`src/rtl/vga_timing.sv`:
```
// VGA raster timing: clock divider, horizontal/vertical position counters, registered syncs and visible flag.
// Optional frame counter enabled with VGA_TIMING_FRAME_CNT_EN; otherwise frame_cnt is tied to zero.
module vga_timing #(
  parameter int H_VISIBLE = 640,
  parameter int H_FRONT   = 16,
  parameter int H_SYNC    = 96,
  parameter int H_BACK    = 48,
  parameter int V_VISIBLE = 480,
  parameter int V_FRONT   = 10,
  parameter int V_SYNC    = 2,
  parameter int V_BACK    = 33,
  parameter int CLK_DIV   = 2
) (
  input  logic       clk,
  input  logic       reset,
  output logic       pix_en,
  output logic [9:0] hcount,
  output logic [9:0] vcount,
  output logic       hsync,
  output logic       vsync,
  output logic       bright,
  output logic       frame_start,
  output logic [7:0] frame_cnt
);

  localparam int H_TOTAL = H_VISIBLE + H_FRONT + H_SYNC + H_BACK;
  localparam int V_TOTAL = V_VISIBLE + V_FRONT + V_SYNC + V_BACK;
  localparam int DIV_W   = (CLK_DIV > 1) ? $clog2(CLK_DIV) : 1;

  localparam logic [DIV_W-1:0] DIV_LAST = DIV_W'(CLK_DIV - 1);
  localparam logic [9:0]       H_LAST   = 10'(H_TOTAL - 1);
  localparam logic [9:0]       V_LAST   = 10'(V_TOTAL - 1);

  // 11-bit boundaries so an edge sitting exactly at 1024 still compares correctly
  localparam logic [10:0] H_VIS_END = 11'(H_VISIBLE);
  localparam logic [10:0] HS_START  = 11'(H_VISIBLE + H_FRONT);
  localparam logic [10:0] HS_END    = 11'(H_VISIBLE + H_FRONT + H_SYNC);
  localparam logic [10:0] V_VIS_END = 11'(V_VISIBLE);
  localparam logic [10:0] VS_START  = 11'(V_VISIBLE + V_FRONT);
  localparam logic [10:0] VS_END    = 11'(V_VISIBLE + V_FRONT + V_SYNC);

  generate
    if (CLK_DIV < 1) begin : g_bad_div
      $error("vga_timing: CLK_DIV must be at least 1");
    end
    if (H_TOTAL > 1024 || V_TOTAL > 1024) begin : g_bad_total
      $error("vga_timing: horizontal and vertical totals must not exceed 1024");
    end
    if (H_TOTAL < 1 || V_TOTAL < 1) begin : g_bad_empty
      $error("vga_timing: horizontal and vertical totals must be non-zero");
    end
  endgenerate

  function automatic logic hsync_at(input logic [9:0] h);
    return !(({1'b0, h} >= HS_START) && ({1'b0, h} < HS_END));
  endfunction

  function automatic logic vsync_at(input logic [9:0] v);
    return !(({1'b0, v} >= VS_START) && ({1'b0, v} < VS_END));
  endfunction

  function automatic logic bright_at(input logic [9:0] h, input logic [9:0] v);
    return ({1'b0, h} < H_VIS_END) && ({1'b0, v} < V_VIS_END);
  endfunction

  logic [DIV_W-1:0] div_cnt;
  logic [DIV_W-1:0] div_nxt;
  logic [9:0]       h_nxt;
  logic [9:0]       v_nxt;
  logic             tick;
  logic             tick_nxt;

  // tick is the live pixel strobe; pix_en is its registered copy, both agree every cycle
  always_comb begin
    tick    = (div_cnt == DIV_LAST);
    div_nxt = tick ? '0 : div_cnt + 1'b1;
    h_nxt   = hcount;
    v_nxt   = vcount;
    if (tick) begin
      if (hcount == H_LAST) begin
        h_nxt = 10'd0;
        v_nxt = (vcount == V_LAST) ? 10'd0 : vcount + 10'd1;
      end else begin
        h_nxt = hcount + 10'd1;
      end
    end
    tick_nxt = (div_nxt == DIV_LAST);
  end

  // Decodes use next-state counters so syncs/bright land on the same edge as the counters
  always_ff @(posedge clk or posedge reset) begin
    if (reset) begin
      div_cnt     <= '0;
      hcount      <= 10'd0;
      vcount      <= 10'd0;
      pix_en      <= (CLK_DIV == 1);
      hsync       <= hsync_at(10'd0);
      vsync       <= vsync_at(10'd0);
      bright      <= bright_at(10'd0, 10'd0);
      frame_start <= 1'b0;
    end else begin
      div_cnt     <= div_nxt;
      hcount      <= h_nxt;
      vcount      <= v_nxt;
      pix_en      <= tick_nxt;
      hsync       <= hsync_at(h_nxt);
      vsync       <= vsync_at(v_nxt);
      bright      <= bright_at(h_nxt, v_nxt);
      frame_start <= tick_nxt && (h_nxt == H_LAST) && (v_nxt == V_LAST);
    end
  end

`ifdef VGA_TIMING_FRAME_CNT_EN
  always_ff @(posedge clk or posedge reset) begin
    if (reset) begin
      frame_cnt <= 8'd0;
    end else if (frame_start) begin
      frame_cnt <= frame_cnt + 8'd1;
    end
  end
`else
  assign frame_cnt = 8'd0;
`endif

endmodule

```
`config.mk`:
```
export PLATFORM = asap7
export DESIGN_NAME = vga_timing
export DESIGN_NICKNAME = d
export VERILOG_FILES = /design/src/rtl/vga_timing.sv
export SDC_FILE = /design/constraint.sdc
export NUM_CORES = 1
export LEC_CHECK = 0
export ABC_CLOCK_PERIOD_IN_PS = 320
export BUFFER_PORTS_ARGS = -buffer_cell BUFx3_ASAP7_75t_R
export CORE_MARGIN = 1
export CORE_UTILIZATION = 45
export CORNER = TC
export CTS_BUF_LIST = BUFx8_ASAP7_75t_R
export CTS_CLUSTER_SIZE = 30
export DETAILED_ROUTE_END_ITERATION = 6
export PLACE_DENSITY = 0.83
export SLEW_MARGIN = 20
export SYNTH_ARGS = -nofsm -noshare
export SYNTH_HDL_FRONTEND = slang
export SYNTH_SLANG_ARGS = --single-unit
```
`constraint.sdc`:
```
# times in ps, capacitances in fF
create_clock -name clk -period 320 [get_ports clk]
set_input_delay 48 -clock clk [delete_from_list [all_inputs] [get_ports clk]]
set_output_delay 48 -clock clk [all_outputs]
set_load 2 [all_outputs]
```
Yosys cells after proc, flatten, opt, wreduce, memory -nomap -nowiden
Cells that the tools add are included.
{"block": "op_classes", "n_addsub": 3, "n_lt_le_gt_ge": 6, "eq_ne": 4, "muxes": 6, "reduce_logical": 7}
{"op": "10-bit 2-to-1 mux", "count": 5}
{"op": "10-bit equality test (second input constant)", "count": 4}
{"op": "10-bit by 1-bit adder with 10-bit output (second input constant)", "count": 2}
{"op": "10-bit < comparator (second input constant)", "count": 2}
{"op": "10-bit by 9-bit < comparator with 1-bit output (second input constant)", "count": 2}
{"op": "10-bit greater-or-equal comparator (second input constant)", "count": 1}
{"op": "10-bit by 9-bit greater-or-equal comparator with 1-bit output (second input constant)", "count": 1}
{"op": "1-bit logical AND", "count": 5}
{"op": "1-bit zero test", "count": 2}
{"op": "1-bit adder (second input constant)", "count": 1}
{"op": "1-bit 2-to-1 mux", "count": 1}
{"block": "totals", "regBits": 25, "in_bits": 2, "word_cells": 33}

Longest topological paths before layout
Gate-level depths: netlist of run 1.
{"block": "depth", "depth_word": 7, "ltp_mapped": 9}

Worst setup path before layout of run 1
Ideal clock, no wire load.
{"block": "synth_path", "kind": "reg-to-reg", "startpoint": "register div_cnt", "endpoint": "register frame_start", "arrival_ps": 326.1, "path_slack_ps": -30.4, "path_stages_with_launch": 8, "path_buffers": 1, "path_cell_list": "DFFASRHQNx1 -> OR5x1 -> OR2x2 -> BUFx6f -> OR4x2 -> OR4x1 -> XNOR2x1 -> AND5x1"}
{"block": "synth_via", "elab_chain_cells": 4}
{"element": "from (decl)", "line": "66", "source": "logic [DIV_W-1:0] div_cnt;"}
{"element": "from (signal assigned)", "line": "102", "source": "div_cnt <= div_nxt;"}
{"element": "10-bit 2-to-1 mux / 1-bit adder (equally long branches)", "line": "79, 76"}
{"element": "10-bit equality test / 1-bit 2-to-1 mux (equally long branches)", "line": "109, 76"}
{"element": "1-bit logical AND", "line": "109", "source": "frame_start <= tick_nxt && (h_nxt == H_LAST) && (v_nxt == V_LAST);"}
{"element": "1-bit logical AND (*)", "line": "109"}
{"element": "to (signal assigned)", "line": "109"}
{"element": "to (decl)", "line": "22", "source": "output logic frame_start,"}
Mark *: on every way between the ends. The rest lies on a longest branch, timed or not.

Final worst setup path of run 1
{"block": "layout_path", "startpoint": "register hcount[2]", "endpoint": "register frame_start"}
{"block": "layout_via", "elab_chain_cells": 6}
{"element": "from (decl)", "line": "17", "source": "output logic [9:0] hcount,"}
{"element": "from (signal assigned)", "line": "103", "source": "hcount <= h_nxt;"}
{"element": "10-bit by 1-bit adder with 10-bit output / 10-bit equality test (equally long branches)", "line": "84, 80"}
{"element": "10-bit 2-to-1 mux", "line": "80", "source": "if (hcount == H_LAST) begin"}
{"element": "10-bit 2-to-1 mux", "line": "79", "source": "if (tick) begin"}
{"element": "10-bit equality test", "line": "109"}
{"element": "1-bit logical AND", "line": "109"}
{"element": "1-bit logical AND (*)", "line": "109"}
Marks and branches as above.

==> impl_metrics.env, run 1 <==
export IMPL_postSynthCellCount=156
export IMPL_finalHoldViolCount=0
export IMPL_tightest_slew_ps=157.4
export IMPL_dieArea_sq_um=78.52
export IMPL_placed_area_sq_um=27.02
export IMPL_grt_pass1_wl_um=653
export IMPL_clkPwrFrac_pct=49.0
export IMPL_yosys_area_top_type="DFFASRHQNx1"
export IMPL_finalCritPeriodShare_pct=96.37
export IMPL_diodes=0
export IMPL_setup_viol=0
export IMPL_worstSetupPathType="flop to flop"
export IMPL_ios=35
export IMPL_fp_dieW_um=8.861
export IMPL_hold_worst_slack_ps=34.21
export IMPL_holdCritPathClass="input port to asynchronous set/reset pin"
export IMPL_regToRegStartpoint="hcount[2]"
export IMPL_maxCapViolations=0
export IMPL_relSlewSlack_pct=50.82
export IMPL_cts_resized_gates=0
export IMPL_drt_iter0_drc=31
export IMPL_place_congestion=0.4830
export IMPL_status="completed"
export IMPL_ys_warn_count=1
export IMPL_vias=1512
export IMPL_placementRows=25
export IMPL_crit_start="hcount[2]"
export IMPL_arrival_ps=336
export IMPL_crit_fanout=3
export IMPL_ant_nets=0
export IMPL_cts_tree="built"
export IMPL_clock_latency_ps=46
export IMPL_initial_core_util_pct=46.13
export IMPL_dp_cells=270
export IMPL_grt_start_max_net_pins=18
export IMPL_cts_buffers=3
export IMPL_ys_seq_area_share_pct=44.74
export IMPL_setup_slack_ps=11.63
export IMPL_crit_path_max_incr_delay_ps=64
export IMPL_ff2ff_setup_slack_ps=12
export IMPL_routedWlPerCell_um=1.412
export IMPL_rsz0062_at_grt="no"
export IMPL_combPwrFrac_pct=4.7
export IMPL_area_growth_pct=30.21
export IMPL_hpwlAfterDp_um=324.4
export IMPL_cts_reportedPaths_clkPinSlew_ps=17
export IMPL_dr_pass1_iters=4
export IMPL_cts_root_buf="BUFx8"
export IMPL_postCtsSetupRepairBufs=0
export IMPL_vdd_drop_max_mv=1.691
export IMPL_layout_drive_gt1_share_pct=34.82
export IMPL_clockBufferDepth=2
export IMPL_cp_slowest_cell="DFFASRHQNx1"
export IMPL_totalWireLength_um=387
export IMPL_fmax_ghz=3.243
export IMPL_synth_seq_cells=25
export IMPL_ys_types=29
export IMPL_grt_overflow_total=0
export IMPL_p_switching_w=0.00003311
export IMPL_synth_top_cell_area_share_pct=44.74
export IMPL_synth_area_leaders="DFFASRHQNx1, XNOR2x2, INVx1"
export IMPL_switching_share_pct=26.84
export IMPL_synth_avg_cell_area_sq_um=0.1358
export IMPL_grt_pass1_vias=1505
export IMPL_intPower_w=0.00009022
export IMPL_start_kind="flop"
export IMPL_cts_hold_buf=0
export IMPL_drv_slew=0
export IMPL_leakage_nw=26.21
export IMPL_pre_cts_slack_ps=12.26
export IMPL_final_area_sq_um=27.59
export IMPL_nets=227
export IMPL_track_usage_pct=6.499
export IMPL_crit_chain="OR5x1 -> OR2x2 -> OR4x2 -> OR4x1 -> XNOR2x1 -> AND5x1"
export IMPL_end_kind="flop"
export IMPL_io_buffers=26
export IMPL_stdcell_count=274
export IMPL_power_frac_seq_pct=46.3
export IMPL_period_needed_ps=308.4
export IMPL_die_y_um=8.861
export IMPL_drc_errors=0
export IMPL_power_density_nw_per_um2=4472
export IMPL_h_tree_depth=1
export IMPL_cts_sinks=25
export IMPL_core_sq_um=45.93
export IMPL_tns_ps=0
export IMPL_clock_skew_ps=2.321
export IMPL_syn_area_sq_um=21.19
export IMPL_critPathRequiredTime_ps=348
export IMPL_viasPerCell=5.518
routing by layer:
layer | track usage (%) | vias to the layer above | wire length [um]
M1 | - | 599 | -
M2 | 13.48 | 804 | 135
M3 | 13.59 | 86 | 196
M4 | 1.903 | 23 | 36
M5 | 2.547 | 0 | 18
M6 | 0 | 0 | 0
M7 | 0 | - | 0
worst max-delay path: cells and delay by family (launching register included):
| family | cells | cell delay, ps |
|---|---|---|
| simple gates | 5 | 209 |
| flops | 1 | 64 |
| xor+xnor | 1 | 17 |
metrics by stage:
| stage | total power (W) | util [%] |
|---|---|---|
| 6_report | 0.0001234 | 60.06 |
| 3_5_place_dp | 0.00006428 | 58.83 |
| 4_1_cts | 0.0001241 | 60.06 |
| 3_3_place_gp | 0.00006424 | 58.83 |
| 5_1_grt | 0.0001271 | 60.06 |
| 2_1_floorplan | 0.00006499 | - |
worst paths after layout:
| path | end | cells past startpoint |
|---|---|---|
| worst max-delay path | frame_start | 6 |
| worst min-delay path | div_cnt | 2 |
| worst max register to register | frame_start | 6 |
| worst min register to register | div_cnt | 1 |
| max in group asynchronous | vcount[8] | 3 |
| min in group clk | div_cnt | 1 |
cells in the final DEF (no fill, tap or decap), drive strengths merged, types with 2 or more instances in the layout:
cell type | netlist | routed
OAI21 | 2 | 2
TIELO | 1 | 8
AND2 | 3 | 3
AO21 | 7 | 7
INV | 32 | 33
TIEHI | 1 | 25
XNOR2 | 11 | 11
NOR3 | 2 | 2
OA21 | 4 | 4
AND4 | 5 | 5
AND3 | 6 | 6
BUF | 14 | 50
DFFASRHQN | 25 | 25
AND5 | 3 | 3
OR4 | 6 | 6
OR3 | 11 | 11
OR5 | 3 | 3
OR2 | 6 | 6
NOR2 | 5 | 5
XOR2 | 2 | 2
NAND2 | 3 | 3
final cells by class:
type	count	area [sq um]
fillers	273	18.34
flip-flops and latches	25	9.477
multi-input cells	83	9.098
repair buffers	47	4.112
well taps	50	1.458
tie cells	33	1.443
inverters	32	1.429
clock buffers	3	0.5249
clock inverters	1	0.04374
logic make-up after synthesis:
group | after synthesis | synth area share (%)
other | 2 | 0.4129
flip-flops | 25 | 44.74
buffers and inverters | 46 | 11.91
AO/OA/AOI/OAI | 16 | 7.983
AND/OR/NAND/NOR | 54 | 24.98
XOR/XNOR | 13 | 9.979
power by group through the flow:
stage	Sequential [W]	Clock (W)	Combinational [W]
final	0.0000571	0.0000605	0.00000580
after global routing	0.0000570	0.0000638	0.00000633
after CTS	0.0000571	0.0000613	0.00000568
after detailed placement	0.0000586	0	0.00000568
after global placement	0.0000586	0	0.00000564
after floorplan	0.0000586	0	0.00000639
flip-flops by register name, summed over array words and instances, names as in the netlist:
name and cells:
div_cnt 1, frame_start 1, vcount 10, hcount 10
bright 1, hsync 1, vsync 1
synth_stat cells:
master / count
INVx1: 30
DFFASRHQNx1: 25
BUFx2: 13
OR3x1: 11
XNOR2x2: 9
AO21x1: 7
AND3x1: 6
OR2x2: 6
AND4x1: 5
NOR2x1: 5
OR4x1: 5
OA21x2: 4
AND2x2: 3
AND5x1: 3
NAND2x1: 3
OR5x1: 3
INVx2: 2
NOR3x1: 2
OAI21x1: 2
XNOR2x1: 2
XOR2x2: 2
AOI211x1: 1
AOI22x1: 1
BUFx6f: 1
NAND3x1: 1
OA211x2: 1
OR4x2: 1
TIEHIx1: 1
TIELOx1: 1
Note: power is estimated with default switching activity, not from simulation.
==> run 2, diff against run 1 <==
Settings changed: ABC_CLOCK_PERIOD_IN_PS 320 to 260.
Clock period 320 ps to 260 ps, I/O delays scaled along.
==> impl_metrics.env, run 2 (synthesis results as in run 1) <==
export IMPL_clockBufferDepth=2
export IMPL_diodes=0
export IMPL_tns_ps=-278.9
export IMPL_cp_slowest_cell="DFFASRHQNx1"
export IMPL_io_buffers=26
export IMPL_final_cell_mix="BUFx3, INVx1, DFFASRHQNx1, TIEHIx1, OR3x1"
export IMPL_totalWireLength_um=440
export IMPL_vias=1680
export IMPL_clock_skew_ps=1.919
export IMPL_violations="setup timing"
export IMPL_pre_cts_slack_ps=-45.01
export IMPL_crit_start="div_cnt"
export IMPL_h_tree_depth=1
export IMPL_status="complete, but fails checks"
export IMPL_clock_latency_ps=46
export IMPL_setup_viol=12
export IMPL_path_depth=6
export IMPL_finalCritPeriodShare_pct=116.3
export IMPL_layout_drive_gt1_share_pct=42.74
export IMPL_cts_hold_buf=0
export IMPL_placementRows=25
export IMPL_stdcell_count=298
export IMPL_start_kind="flop"
export IMPL_relSlewSlack_pct=74.65
export IMPL_fmax_ghz=3.306
export IMPL_critPathRequiredTime_ps=290
export IMPL_power_density_nw_per_um2=5110
export IMPL_cts_tree="built"
export IMPL_die_y_um=8.861
export IMPL_vdd_drop_max_mv=2.311
export IMPL_path_delay_family="simple AND/OR/NAND/NOR gates"
export IMPL_drc_errors=0
export IMPL_drt_iter0_drc=16
export IMPL_final_common_cell="BUFx3"
export IMPL_arrival_ps=332
export IMPL_dr_pass1_iters=2
export IMPL_cts_buffers=3
export IMPL_fp_dieW_um=8.861
export IMPL_drv_slew=0
export IMPL_dp_cells=291
export IMPL_placed_area_sq_um=28.91
export IMPL_largestRegisters="hcount (10), vcount (10)"
export IMPL_ios=35
export IMPL_leakage_nw=31.94
export IMPL_grt_overflow_total=0
export IMPL_end_kind="flop"
export IMPL_grt_pass1_vias=1619
export IMPL_grt_pass1_wl_um=706
export IMPL_dieArea_sq_um=78.52
export IMPL_routedWlPerCell_um=1.477
export IMPL_r2r_end="frame_start"
export IMPL_viasPerCell=5.638
export IMPL_track_usage_pct=7.120
export IMPL_r2r_cells=6
export IMPL_cts_root_buf="BUFx8"
export IMPL_holdCritPathClass="input port to asynchronous set/reset pin"
export IMPL_crit_path_max_incr_delay_ps=62
export IMPL_grt_start_max_net_pins=18
export IMPL_place_congestion=0.5133
export IMPL_tightest_slew_ps=81.13
export IMPL_maxCapViolations=0
export IMPL_finalHoldViolCount=0
export IMPL_initial_core_util_pct=46.13
export IMPL_core_sq_um=45.93
export IMPL_critPathBufInv=0
export IMPL_crit_fanout=2
export IMPL_cts_reportedPaths_clkPinSlew_ps=18
export IMPL_setup_slack_ps=-42.47
export IMPL_worstSetupPathType="flop to flop"
export IMPL_period_needed_ps=302.5
export IMPL_hpwlAfterDp_um=363.1
export IMPL_cts_sinks=25
export IMPL_area_growth_pct=41.57
export IMPL_rsz0062_at_grt="yes"
export IMPL_ff2ff_setup_slack_ps=-42
export IMPL_regToRegStartpoint="div_cnt"
export IMPL_nets=251
export IMPL_crit_chain="OR5x1 -> OR2x2 -> OR4x2 -> OR4x1 -> XNOR2x1 -> AND5x1"
export IMPL_ant_nets=0
export IMPL_final_area_sq_um=29.99
run 2: worst reg2reg max path: cells and delay by family (launching register included):
family,cells,stage delay [ps]
AND/OR/NAND/NOR,5,206
flip-flops,1,62
XOR/XNOR,1,18
run 2: how the worst max path moves through the flow:
stage,slack (ps),to
after floorplan,-90,frame_start
after global placement,-39,frame_start
after detailed placement,-45,frame_start
after CTS,-42,frame_start
after global routing,-49,frame_start
final,-42,frame_start
run 2: area by class of cell:
class	instances	area, sq um
well taps	50	1.458
clock inverters	1	0.05832
fillers	217	15.94
multi-input cells	83	9.244
tie cells	33	1.443
inverters	32	1.458
clock buffers	3	0.5249
repair buffers	71	6.328
flip-flops and latches	25	9.477
run 2: power breakdown:
group / switching, W / internal (W) / total (W)
sequential: 0 / 0.0000702 / 0.0000702
combinational: 0.00000653 / 0.000000622 / 0.00000718
clock: 0.0000354 / 0.0000405 / 0.0000759
run 2: per-layer routing:
metal / track usage (%) / share of wire [%] / vias up / routed length (um)
M6: 0 / 0 / 0 / 0
M5: 2.879 / 4.5 / 0 / 20
M2: 14.67 / 31 / 900 / 136
M7: 0 / 0 / - / 0
M1: - / - / 646 / -
M3: 15.31 / 54 / 108 / 237
M4: 1.586 / 10 / 26 / 45
run 2: metrics by stage:
stage / utilization (%) / total power (W) / hold slack [ps]
6_report: 65.30 / 0.0001533 / 6.406
5_1_grt: 65.30 / 0.0001577 / 7.710
3_3_place_gp: 62.95 / 0.00007907 / 58.32
4_1_cts: 64.51 / 0.0001537 / 7.274
3_5_place_dp: 62.95 / 0.00007915 / 58.68
2_1_floorplan: - / 0.00007999 / 54.86
run 2: repair_timing:
action                                  CTS  global route
setup buffers                             1             3
gates resized for setup                   3             2
endpoints found under the setup margin   13            14
endpoints found under the hold margin     0             0
pin swaps                                 8             4
==> run 3, diff against run 2 <==
Settings changed: PLACE_DENSITY 0.83 to 0.78.
==> impl_metrics.env, run 3 (synthesis results as in run 1) <==
export IMPL_nets=254
export IMPL_final_cell_mix="BUFx3, INVx1, DFFASRHQNx1, TIEHIx1, OR3x1"
export IMPL_path_depth=7
export IMPL_crit_fanout=4
export IMPL_end_kind="flop"
export IMPL_critPathBufInv=1
export IMPL_ff2ff_setup_slack_ps=-42
export IMPL_grt_pass1_vias=1585
export IMPL_wl_m2_um=147
export IMPL_hpwlAfterDp_um=336.8
export IMPL_maxCapViolations=0
export IMPL_arrival_ps=330
export IMPL_r2r_cells=7
export IMPL_die_y_um=8.861
export IMPL_totalWireLength_um=436
export IMPL_intPower_w=0.0001110
export IMPL_drt_iter0_drc=55
export IMPL_stdcell_count=301
export IMPL_dr_pass1_iters=3
export IMPL_crit_chain="OR5x1 -> OR2x2 -> OR4x2 -> BUFx6f -> NOR3x1 -> OR2x2 -> AND5x1"
export IMPL_tns_ps=-321.0
export IMPL_viasPerCell=5.588
export IMPL_ios=35
export IMPL_finalCritPeriodShare_pct=116.3
export IMPL_switching_share_pct=26.99
export IMPL_grt_start_max_net_pins=18
export IMPL_drv_slew=0
export IMPL_cp_slowest_cell="DFFASRHQNx1"
export IMPL_holdCritPathClass="input port to asynchronous set/reset pin"
export IMPL_leakage_nw=33.09
export IMPL_drc_errors=0
export IMPL_area_growth_pct=43.63
export IMPL_final_area_sq_um=30.43
export IMPL_combPwrFrac_pct=4.7
export IMPL_final_common_cell="BUFx3"
export IMPL_highest_layer="M5"
export IMPL_worstSetupPathType="flop to flop"
export IMPL_crit_start="hcount[3]"
export IMPL_io_buffers=26
export IMPL_vias=1682
export IMPL_h_tree_depth=1
export IMPL_placementRows=25
export IMPL_rsz0062_at_grt="yes"
export IMPL_cts_sinks=25
export IMPL_power_w=0.0001521
export IMPL_vdd_drop_max_mv=2.289
export IMPL_clock_latency_ps=46
export IMPL_largestRegisters="hcount (10), vcount (10)"
export IMPL_routedWlPerCell_um=1.449
export IMPL_cts_root_buf="BUFx8"
export IMPL_relSlewSlack_pct=74.44
export IMPL_power_frac_seq_pct=46.2
export IMPL_cts_hold_buf=0
export IMPL_core_sq_um=45.93
export IMPL_finalHoldViolCount=0
export IMPL_place_congestion=0.4904
export IMPL_crit_path_max_incr_delay_ps=61
export IMPL_fmax_ghz=3.306
export IMPL_path_delay_family="simple AND/OR/NAND/NOR gates"
export IMPL_start_kind="flop"
export IMPL_ant_nets=0
export IMPL_tightest_slew_ps=81.78
export IMPL_setup_slack_ps=-42.44
export IMPL_clock_skew_ps=2.008
export IMPL_crit_end="frame_start"
export IMPL_diodes=0
export IMPL_worst_path_most_repeated_cell="OR2x2"
export IMPL_clkPwrFrac_pct=49.1
export IMPL_dp_cells=289
export IMPL_clockBufferDepth=2
export IMPL_initial_core_util_pct=46.13
export IMPL_layout_drive_gt1_share_pct=43.82
export IMPL_violations="setup timing"
export IMPL_critPathRequiredTime_ps=288
export IMPL_cts_tree="built"
export IMPL_status="complete, but fails checks"
export IMPL_track_usage_pct=7.060
export IMPL_placed_area_sq_um=28.74
export IMPL_cts_buffers=3
export IMPL_dieArea_sq_um=78.52
export IMPL_p_switching_w=0.00004106
export IMPL_period_needed_ps=302.4
export IMPL_power_density_nw_per_um2=5000
export IMPL_r2r_end="frame_start"
export IMPL_grt_overflow_total=0
export IMPL_regToRegStartpoint="hcount[3]"
export IMPL_setup_viol=14
export IMPL_m3_length_um=218
export IMPL_cts_reportedPaths_clkPinSlew_ps=17
export IMPL_fp_dieW_um=8.861
export IMPL_route_m4_wl_um=47
export IMPL_pre_cts_slack_ps=-44.83
export IMPL_grt_pass1_wl_um=702
run 3: timing repair:
action | CTS | global route
setup endpoints to repair | 14 | 16
pin swaps | 10 | 8
gates resized for setup | 7 | 2
setup buffers | 4 | 5
run 3: worst min-delay path by stage:
| stage | end | slack [ps] | depth (start not counted) |
|---|---|---|---|
| 6_report | hcount[9] | 7 | 2 |
| 5_1_grt | hcount[8] | 8 | 2 |
| 4_1_cts | hcount[8] | 8 | 2 |
| 3_5_place_dp | frame_start | 59 | 2 |
| 3_3_place_gp | hcount[8] | 58 | 2 |
| 2_1_floorplan | div_cnt | 55 | 0 |
run 3: area by class of cell:
type	instances	area, sq um
flip-flops and latches	25	9.477
multi-input cells	83	9.302
tie cells	33	1.443
clock inverters	1	0.04374
clock buffers	3	0.5249
fillers	231	15.50
inverters	32	1.473
repair buffers	74	6.707
well taps	50	1.458
run 3: metal layers:
layer | track usage [%] | vias up
M1 | - | 653
M2 | 14.67 | 889
M3 | 14.49 | 113
M4 | 2.167 | 27
M5 | 2.990 | 0
M6 | 0 | 0
M7 | 0 | -
run 3: power by group through the flow:
| stage | combinational (W) | sequential, W | clock [W] |
|---|---|---|---|
| 2_1_floorplan | 0.00000787 | 0.0000721 | 0 |
| 3_3_place_gp | 0.00000701 | 0.0000721 | 0 |
| 3_5_place_dp | 0.00000702 | 0.0000721 | 0 |
| 4_1_cts | 0.00000703 | 0.0000703 | 0.0000754 |
| 5_1_grt | 0.00000776 | 0.0000701 | 0.0000796 |
| 6_report | 0.00000715 | 0.0000702 | 0.0000748 |
run 3: through the flow:
| step | hold WS (ps) | util (%) |
|---|---|---|
| after CTS | 7.665 | 65.14 |
| after detailed placement | 58.55 | 62.57 |
| after global routing | 7.908 | 66.25 |
| final | 6.691 | 66.25 |
| after floorplan | 54.86 | - |
| after global placement | 58.31 | 62.57 |
